===== src/rtl/noc_pkg.sv =====
// Shared NoC definitions: flit type encoding and output-arbiter state.
// Used by the router, the input buffers and the output arbiters.
package noc_pkg;

  localparam int unsigned FLIT_W        = 16;
  localparam int unsigned FLIT_TYPE_MSB = FLIT_W - 1;

  typedef enum logic [1:0] {
    FlitBody   = 2'b00,
    FlitHead   = 2'b01,
    FlitTail   = 2'b10,
    FlitSingle = 2'b11
  } flit_type_e;

  typedef enum logic [0:0] {
    StIdle   = 1'b0,
    StLocked = 1'b1
  } arb_state_e;

endpackage


===== src/rtl/rr_arbiter.sv =====
// Combinational round-robin arbiter: first set request at or after ptr_i, wrapping
// modulo NUM_REQ. Produces a one-hot grant and its encoded index.
module rr_arbiter #(
  parameter int unsigned NUM_REQ = 4,
  parameter int unsigned IdxW    = (NUM_REQ > 1) ? $clog2(NUM_REQ) : 1
) (
  input  logic [NUM_REQ-1:0] req_i,
  input  logic [IdxW-1:0]    ptr_i,
  output logic [NUM_REQ-1:0] gnt_o,
  output logic [IdxW-1:0]    idx_o
);

  logic            found;
  logic [IdxW-1:0] cand;

  always_comb begin
    gnt_o = '0;
    idx_o = '0;
    found = 1'b0;
    cand  = '0;
    for (int k = 0; k < NUM_REQ; k++) begin
      cand = IdxW'((int'(ptr_i) + k) % int'(NUM_REQ));
      if (!found && req_i[cand]) begin
        found       = 1'b1;
        gnt_o[cand] = 1'b1;
        idx_o       = cand;
      end
    end
  end

endmodule


===== src/rtl/noc_output_arbiter.sv =====
// Per-output-port switch allocator: wormhole packet locking, packet-granular
// round-robin fairness and downstream credit tracking with sticky overflow flag.
module noc_output_arbiter #(
  parameter int unsigned NUM_REQ = 4,
  parameter int unsigned FLIT_W  = 16,
  parameter int unsigned CREDITS = 4
) (
  input  logic                      clk,
  input  logic                      reset,
  input  logic [NUM_REQ-1:0]        req_i,
  input  logic [NUM_REQ*FLIT_W-1:0] flit_i,
  output logic [NUM_REQ-1:0]        gnt_o,
  output logic [FLIT_W-1:0]         data_o,
  output logic                      valid_o,
  input  logic                      credit_i,
  output logic                      err_o
);

  import noc_pkg::*;

  localparam int unsigned     IdxW    = (NUM_REQ > 1) ? $clog2(NUM_REQ) : 1;
  localparam logic [3:0]      CntInit = 4'(CREDITS);
  localparam logic [IdxW-1:0] LastIdx = IdxW'(NUM_REQ - 1);

  arb_state_e        state_q, state_d;
  logic [IdxW-1:0]   owner_q, owner_d;
  logic [IdxW-1:0]   rr_ptr_q, rr_ptr_d;
  logic [3:0]        cnt_q, cnt_d;
  logic [FLIT_W-1:0] data_q, data_d;
  logic              valid_q, valid_d;
  logic              err_q, err_d;

  logic [FLIT_W-1:0] flits     [NUM_REQ];
  flit_type_e        flit_type [NUM_REQ];
  logic [NUM_REQ-1:0] elig;
  logic [NUM_REQ-1:0] arb_gnt;
  logic [IdxW-1:0]    win_idx;
  logic               grant_any;
  flit_type_e         win_type;

  always_comb begin
    for (int i = 0; i < NUM_REQ; i++) begin
      flits[i]     = flit_i[i*FLIT_W +: FLIT_W];
      flit_type[i] = flit_type_e'(flits[i][FLIT_W-1 -: 2]);
    end
  end

  // Idle: only packet starts compete. Locked: the owner alone, whatever it sends.
  always_comb begin
    elig = '0;
    for (int i = 0; i < NUM_REQ; i++) begin
      if (state_q == StIdle) begin
        elig[i] = req_i[i] && (flit_type[i] == FlitHead || flit_type[i] == FlitSingle);
      end else begin
        elig[i] = req_i[i] && (IdxW'(i) == owner_q);
      end
    end
  end

  rr_arbiter #(
    .NUM_REQ(NUM_REQ),
    .IdxW   (IdxW)
  ) u_rr_arbiter (
    .req_i(elig),
    .ptr_i(rr_ptr_q),
    .gnt_o(arb_gnt),
    .idx_o(win_idx)
  );

  // Grant only on credits already held; a same-cycle credit_i does not count.
  assign grant_any = !reset && (cnt_q != 4'd0) && (|arb_gnt);
  assign gnt_o     = grant_any ? arb_gnt : '0;
  assign win_type  = flit_type[win_idx];

  always_comb begin
    state_d  = state_q;
    owner_d  = owner_q;
    rr_ptr_d = rr_ptr_q;
    cnt_d    = cnt_q;
    data_d   = data_q;
    valid_d  = grant_any;
    err_d    = err_q;

    if (grant_any) begin
      data_d   = flits[win_idx];
      rr_ptr_d = (win_idx == LastIdx) ? '0 : win_idx + 1'b1;
      case (state_q)
        StIdle: begin
          if (win_type == FlitHead) begin
            state_d = StLocked;
            owner_d = win_idx;
          end
        end
        StLocked: begin
          if (win_type == FlitTail) begin
            state_d = StIdle;
          end
        end
        default: state_d = StIdle;
      endcase
    end

    if (grant_any && !credit_i) begin
      cnt_d = cnt_q - 4'd1;
    end else if (!grant_any && credit_i) begin
      if (cnt_q == CntInit) begin
        err_d = 1'b1;
      end else begin
        cnt_d = cnt_q + 4'd1;
      end
    end
  end

  always_ff @(posedge clk or posedge reset) begin
    if (reset) begin
      state_q  <= StIdle;
      owner_q  <= '0;
      rr_ptr_q <= '0;
      cnt_q    <= CntInit;
      data_q   <= '0;
      valid_q  <= 1'b0;
      err_q    <= 1'b0;
    end else begin
      state_q  <= state_d;
      owner_q  <= owner_d;
      rr_ptr_q <= rr_ptr_d;
      cnt_q    <= cnt_d;
      data_q   <= data_d;
      valid_q  <= valid_d;
      err_q    <= err_d;
    end
  end

  assign data_o  = data_q;
  assign valid_o = valid_q;
  assign err_o   = err_q;

endmodule


===== config.mk =====
export PLATFORM = ihp-sg13g2
export DESIGN_NAME = noc_output_arbiter
export DESIGN_NICKNAME = d
export VERILOG_FILES = /design/src/rtl/noc_pkg.sv /design/src/rtl/rr_arbiter.sv /design/src/rtl/noc_output_arbiter.sv
export SDC_FILE = /design/constraint.sdc
export NUM_CORES = 1
export LEC_CHECK = 0
export ABC_AREA = 1
export BUFFER_PORTS_ARGS = -buffer_cell sg13g2_buf_1
export CAP_MARGIN = 40
export CORE_ASPECT_RATIO = 0.5
export CORE_UTILIZATION = 50
export DETAILED_ROUTE_END_ITERATION = 12
export PLACE_DENSITY = 0.8
export SETUP_SLACK_MARGIN = 0.15
export SYNTH_ARGS = -nofsm -noshare
export SYNTH_HDL_FRONTEND = slang
export SYNTH_SLANG_ARGS = --single-unit

===== constraint.sdc =====
create_clock -name clk -period 4.1 [get_ports clk]
set_input_delay 0.82 -clock clk [delete_from_list [all_inputs] [get_ports clk]]
set_output_delay 0.82 -clock clk [all_outputs]
set_load 0.05 [all_outputs]

==> flow_metrics.tcl, run 1 <==
set metrics [dict create \
    status "complete, no violations" \
    drv_slew 0 \
    cts_sinks 27 \
    grt_max_degree 9 \
    path_clk_slew_ns 0.05 \
    cap_viol_max_count 0 \
    slowest_stage "buf_1" \
    crit_start "req_i[3]" \
    taps 0 \
    min-delay-start "err_o" \
    drv_fanout 0 \
    ys_warn_count 1 \
    required_ns 3.28 \
    drt_iter0_markers 212 \
    dp_cells 403 \
    die_w_um 160 \
    place_hpwl_mm 7.76 \
    routedWlPerCell_um 22.2 \
    tritoncts "built" \
    worst_path_largest_cell_delay_ns 0.19 \
    fin_skew_ns 0.00318 \
    seq_area_um2 1320 \
    cts_made_buffers 5 \
    endpoint_kind "primary output" \
    synth_cells 302 \
    crit_buf_inv 4 \
    cts_resized 0 \
    hold_violations 0 \
    root_buffer "buf_4" \
    place_congestion 0.583 \
    worst_setup_path_start_kind "input pin" \
    synth_fp_nets 373 \
    worstMarginPinSlew_ns 0.241 \
    finalInstanceArea_um2 4640 \
    routed_via_density 5.67 \
    fin_hold_ws_ns 0.295 \
    clock_latency_ns 0.19 \
    post-cts-setup-buffers 0 \
    postCtsHoldBufs 0 \
    ys_ff_latch 27 \
    core-area_um2 7520 \
    slew_headroom_pct 90.4 \
    synth_ff_type "dfrbpq_1" \
    syn_to_final_growth_pct 19.0 \
    max_freq_ghz 0.321 \
    drc 0 \
    grt-ovfl-total 0 \
    synth-seq-area-share_pct 33.9 \
    fin_crit_ns 3.12 \
    avgSynthCellArea_um2 12.9 \
    die-area_um2 15600 \
    dr_wl_metal4_um 436 \
    multi_input_comb_area_um2 2270 \
    nNetsFinal 481 \
    fin_cells 409 \
    hold_path_class "register to register" \
    via_count 2318 \
    cts_buffer_depth 2 \
    cp_max_fo 7 \
    port_buffers 92 \
    wl_mm 9.08 \
    place_area_um2 4560 \
    cp.arrival_ns 2.30 \
    crit_chain "buf_1 -> inv_1 -> a21oi_1 -> nand2_1 -> nand2_2 -> nand3_1 -> nand2_2 -> nor2_2 -> nor2_1 -> nor2b_1 -> nor2_1 -> nand3_1 -> nand2_2 -> buf_1 -> a21oi_1 -> buf_1" \
    initial_core_util_pct 51.9 \
    r2r-start "rr_ptr_q[0]" \
    grt_pass1_vias 2337 \
    critPathKind "input pin to primary output" \
    std_cell_rows 16 \
    netlist_area_um2 3900 \
    wl_metal3_mm 3.64 \
    grt_use_total_pct 8.01 \
    synthDistinctLibCells 27 \
    chipHeight_um 97.4 \
    final_layout_size_suffix_gt1_share_pct 8.80 \
    drt-metal2-wl_mm 4.98 \
    firstDrtPassIters 4 \
    path_delay_family "simple AND/OR/NAND/NOR gates" \
    pin_count 93 \
    grt_antenna_before_repair 0 \
    h-tree-depth 2 \
    antenna_left 0 \
    setup-violations-final 0 \
    n_fill_cell 425 \
    tns_ns 0 \
    grt_pass1_wl_mm 14.6 \
    insertedDiodeCount 0 \
    finalCritPeriodShare_pct 76.0 \
    rsz0062_at_grt "false" \
]
-- per-stage QoR --
stage | util, % | setup WS [ns]
3_5_place_dp | 60.7 | 1.01
4_1_cts | 61.7 | 1.01
6_report | 61.7 | 0.983
3_3_place_gp | 60.7 | 1.05
5_1_grt | 61.7 | 0.781
2_1_floorplan | - | 1.23
-- Yosys cell counts (3+ instances only) --
library cell | instances | area (µm²)
mux2_1 | 14 | 254
xnor2_1 | 3 | 43.5
o21ai_1 | 33 | 299
nand4_1 | 3 | 32.7
a21oi_1 | 10 | 90.7
nand2_2 | 15 | 163
nand3_1 | 34 | 308
nand2b_1 | 32 | 290
buf_8 | 3 | 70.8
inv_1 | 14 | 76.2
inv_4 | 3 | 32.7
dfrbpq_1 | 27 | 1320
nor2_1 | 27 | 196
nand2_1 | 52 | 377
buf_2 | 3 | 27.2
nor2b_1 | 3 | 27.2
buf_1 | 5 | 36.3
nor2_2 | 8 | 87.1
-- final cells by class --
cell class / instances / share of cell area, %
Inverter: 20 / 3.05
Clock inverter: 1 / 0.117
Multi-Input combinational cell: 242 / 48.9
Clock buffer: 5 / 1.56
Timing Repair Buffer: 114 / 17.8
Sequential cell: 27 / 28.5
-- per-layer routing --
layer	track usage [%]	part of all wire [%]	up-vias
Metal1	-	-	1225
Metal2	22.1	55	1017
Metal3	11.4	40	72
Metal4	0.153	4.8	4
Metal5	0	0.22	-
-- final timing paths --
kind / to / slack, ns / depth (start not counted)
min reg2reg: err_o / 0.30 / 1
min in group asynchronous: cnt_q[3] / 0.99 / 2
max in group asynchronous: owner_q[0] / 2.30 / 5
max reg2reg: data_o[7] / 1.58 / 19
max: gnt_o[3] / 0.98 / 16
min: err_o / 0.30 / 1
-- worst reg2reg max path, stage by stage, from the launching register on --
cell and delay [ns]:
dfrbpq_1 0.26, buf_1 0.19, inv_2 0.13, nor2_2 0.10, nor2_1 0.08, inv_1 0.05
nand3_1 0.11, nand2_2 0.11, nor2_2 0.07, nor2_1 0.11, nand2_1 0.08, nand2_2 0.07
buf_1 0.17, buf_1 0.18, buf_1 0.17, buf_1 0.20, nand2b_1 0.10, nand3_1 0.07
o21ai_1 0.06, mux2_1 0.12
-- flip-flops by register name (all words and copies together) (netlist names) --
signal	cells
cnt_q	4
valid_o	1
rr_ptr_q	2
err_o	1
owner_q	2
state_q	1
data_o	16
-- placed cells by master, fill, tap and decap left out --
| cell type | Yosys | layout |
|---|---|---|
| a21oi_2 | 1 | 1 |
| buf_4 | 2 | 5 |
| nand3_1 | 34 | 34 |
| nor2b_2 | 1 | 1 |
| nand4_1 | 3 | 3 |
| nand2b_1 | 32 | 32 |
| a21o_1 | 2 | 2 |
| a221oi_1 | 1 | 1 |
| inv_8 | 1 | 1 |
| mux2_1 | 14 | 14 |
| nor2_2 | 8 | 8 |
| dfrbpq_1 | 27 | 27 |
| nand2_1 | 52 | 52 |
| o21ai_1 | 33 | 33 |
| nor3_1 | 1 | 1 |
| inv_2 | 2 | 2 |
| inv_4 | 3 | 3 |
| inv_1 | 14 | 15 |
| a21oi_1 | 10 | 10 |
| nand2_2 | 15 | 15 |
| nand3b_1 | 2 | 2 |
| xnor2_1 | 3 | 3 |
| buf_1 | 5 | 114 |
| nor2b_1 | 3 | 3 |
| nor2_1 | 27 | 27 |
-- cell families after synthesis --
logic type      synth area share [%]
simple gates                    39.2
buf+inv                         7.82
flops                           33.9
xor+xnor                        1.12
compound gates                  11.4
mux                             6.51
Power of run 1 is left out: the tool's default activity adds up to more than one toggle a clock period on the data nets, which glitch-free logic cannot reach.
==> inputs of run 2 (changes only) <==
- ABC_AREA: 1 -> 0
- CORE_ASPECT_RATIO: 0.5 -> default
- CORE_UTILIZATION: 50 -> 49
- PLACE_DENSITY: 0.8 -> 0.82
- clock period: 4.1 -> 3.2 ns (I/O delays scaled with it)
==> flow_metrics.tcl, run 2 <==
set metrics [dict create \
    synth_top_area_share_pct 40.3 \
    drc 0 \
    fin_skew_ns 0.00354 \
    slew_headroom_pct 83.3 \
    n_fill_cell 347 \
    status "complete, no violations" \
    drv_fanout 0 \
    switching_share_pct 35.1 \
    hold_path_class "register to register" \
    drt-metal2-wl_mm 3.93 \
    hold_violations 0 \
    synthMostInstantiatedCell "dfrbpq_1" \
    die_w_um 117 \
    synthDistinctLibCells 28 \
    cap_viol_max_count 0 \
    initial_core_util_pct 50.9 \
    synth.area.top_cells "dfrbpq_1 (40%), mux4_1 (20%), mux2_1 (9.4%)" \
    cp_max_fo 8 \
    drv_slew 0 \
    pin_count 93 \
    taps 0 \
    power_frac_comb_pct 48.6 \
    final_common_cell "buf_1" \
    avgSynthCellArea_um2 19.2 \
    path_clk_slew_ns 0.05 \
    pwr-share-clk_pct 7.5 \
    grt_pass1_wl_mm 11.3 \
    port_buffers 92 \
    grt_max_degree 9 \
    grt_use_total_pct 7.35 \
    tritoncts "built" \
    dr_wl_metal4_um 162 \
    max_freq_ghz 0.399 \
    leakage_nw 171 \
    wl_metal3_mm 3.06 \
    worst_ir_drop_vdd_mv 4.22 \
    ys_ff_latch 27 \
    critPathKind "input pin to primary output" \
    grt_antenna_before_repair 0 \
    grt_pass1_vias 1747 \
    synth_ff_type "dfrbpq_1" \
    die-area_um2 13600 \
    seq_area_um2 1320 \
    nNetsFinal 345 \
    place_congestion 0.564 \
    worstMarginPinSlew_ns 0.420 \
    std_cell_rows 21 \
    endpoint_kind "primary output" \
    worst_setup_path_start_kind "input pin" \
    grt-ovfl-total 0 \
    setup-violations-final 0 \
    multi_input_comb_area_um2 1740 \
    firstDrtPassIters 4 \
    ys_warn_count 1 \
    power.internal_mw 1.11 \
    postCtsHoldBufs 0 \
    drt_iter0_markers 94 \
    chipHeight_um 117 \
    synth_area_leader_cell "dfrbpq_1" \
    post-cts-setup-buffers 0 \
    clock_latency_ns 0.20 \
    netlist_area_um2 3280 \
    p_per_area_nw_per_um2 426 \
    cp.arrival_ns 1.86 \
    required_ns 2.56 \
    synth_cells 171 \
    cts_sinks 27 \
    cts_buffer_depth 2 \
    fin_crit_ns 2.50 \
    rsz0062_at_grt "false" \
    synth_fp_nets 242 \
    core-area_um2 6440 \
    via_count 1586 \
    seqPwrFrac_pct 44.0 \
    syn_to_final_growth_pct 22.5 \
    layout_common_cells "buf_1 (106), dfrbpq_1 (27), inv_1 (21)" \
    cts_made_buffers 5 \
    wl_mm 7.15 \
    yosys-top-cells-count "dfrbpq_1 (27), inv_1 (20), mux2_1 (17), mux4_1 (17), o21ai_1 (14)" \
    final_layout_size_suffix_gt1_share_pct 2.93 \
    place_hpwl_mm 6.15 \
    synth-seq-area-share_pct 40.3 \
    root_buffer "buf_4" \
    h-tree-depth 2 \
    insertedDiodeCount 0 \
    tns_ns 0 \
    routed_via_density 5.81 \
    p_switching_mw 0.601 \
    finalCritPeriodShare_pct 78.3 \
    routedWlPerCell_um 26.2 \
    antenna_left 0 \
    cts_resized 0 \
    largest_register_ffs 16 \
    fin_hold_ws_ns 0.290 \
]
## run 2: changes by cell type in the layout (fill, tap and decap cells not counted), moves of 6 or more
cell / delta
a22oi_1: +6
inv_1: +6
nand2_2: -15
nand2_1: -42
nand2b_1: -25
o21ai_1: -19
nor2_2: -8
nor2_1: -22
nand3_1: -34
buf_1: -8
mux4_1: +17
## run 2: power groups by stage
stage	registers [mW]	clock network, mW	logic (mW)
after detailed placement	0.759	0	0.836
after global placement	0.756	0	0.820
after global routing	0.769	0.146	0.894
after floorplan	0.913	0	0.525
final	0.753	0.128	0.832
after CTS	0.754	0.132	0.837
## run 2: per-stage QoR
stage	setup slack [ns]	total power, mW	util (%)	area [µm²]	cells
floorplan	0.285	1.44	-	3280	171
global placement	0.738	1.58	61.2	3940	267
detailed placement	0.699	1.59	61.2	3940	267
CTS	0.704	1.72	62.4	4020	273
global route	0.563	1.81	62.4	4020	273
finish	0.696	1.71	62.4	4020	273
## run 2: final timing paths
path                       startpoint    endpoint  slack, ns  depth (start not counted)
min in group asynchronous       reset    cnt_q[1]       0.90                          3
max in group asynchronous       reset   data_o[0]       1.77                          5
setup reg to reg              state_q   data_o[6]       1.02                          9
hold / removal             data_o[14]  data_o[14]       0.29                          2
setup / recovery           flit_i[62]    gnt_o[3]       0.70                          7
hold reg to reg            data_o[14]  data_o[14]       0.29                          2
## run 2: area by class of cell
class	instances	share of cell area (%)
sequential	27	32.9
inverter	20	2.71
multi-input combinational	114	43.3
clock buffer	5	1.81
timing repair buffer	106	19.2
clock inverter	1	0.136
## run 2: cells by family (layout without fill, tap and decap cells)
group,count (synthesis),count (layout),share of synthesized area (%)
buffers and inverters,30,132,6.69
XOR/XNOR,2,2,0.885
AND/OR/NAND/NOR,42,42,11.8
flip-flops,27,27,40.3
AO/OA/AOI/OAI,36,36,11.1
multiplexers,34,34,29.2
## run 2: critical path: stages
cell and delay, ns:
buf_1 0.06, nor2b_1 0.07, o21ai_1 0.25, nand2_1 0.17, o21ai_1 0.35, nor4_1 0.12, buf_1 0.20
## run 2: routing by layer
layer	track usage (%)	share of wire [%]
Metal3	11.0	43
Metal4	0	2.3
Metal5	0	0
Metal2	19.6	55
Note: power is estimated with default switching activity, not from simulation.
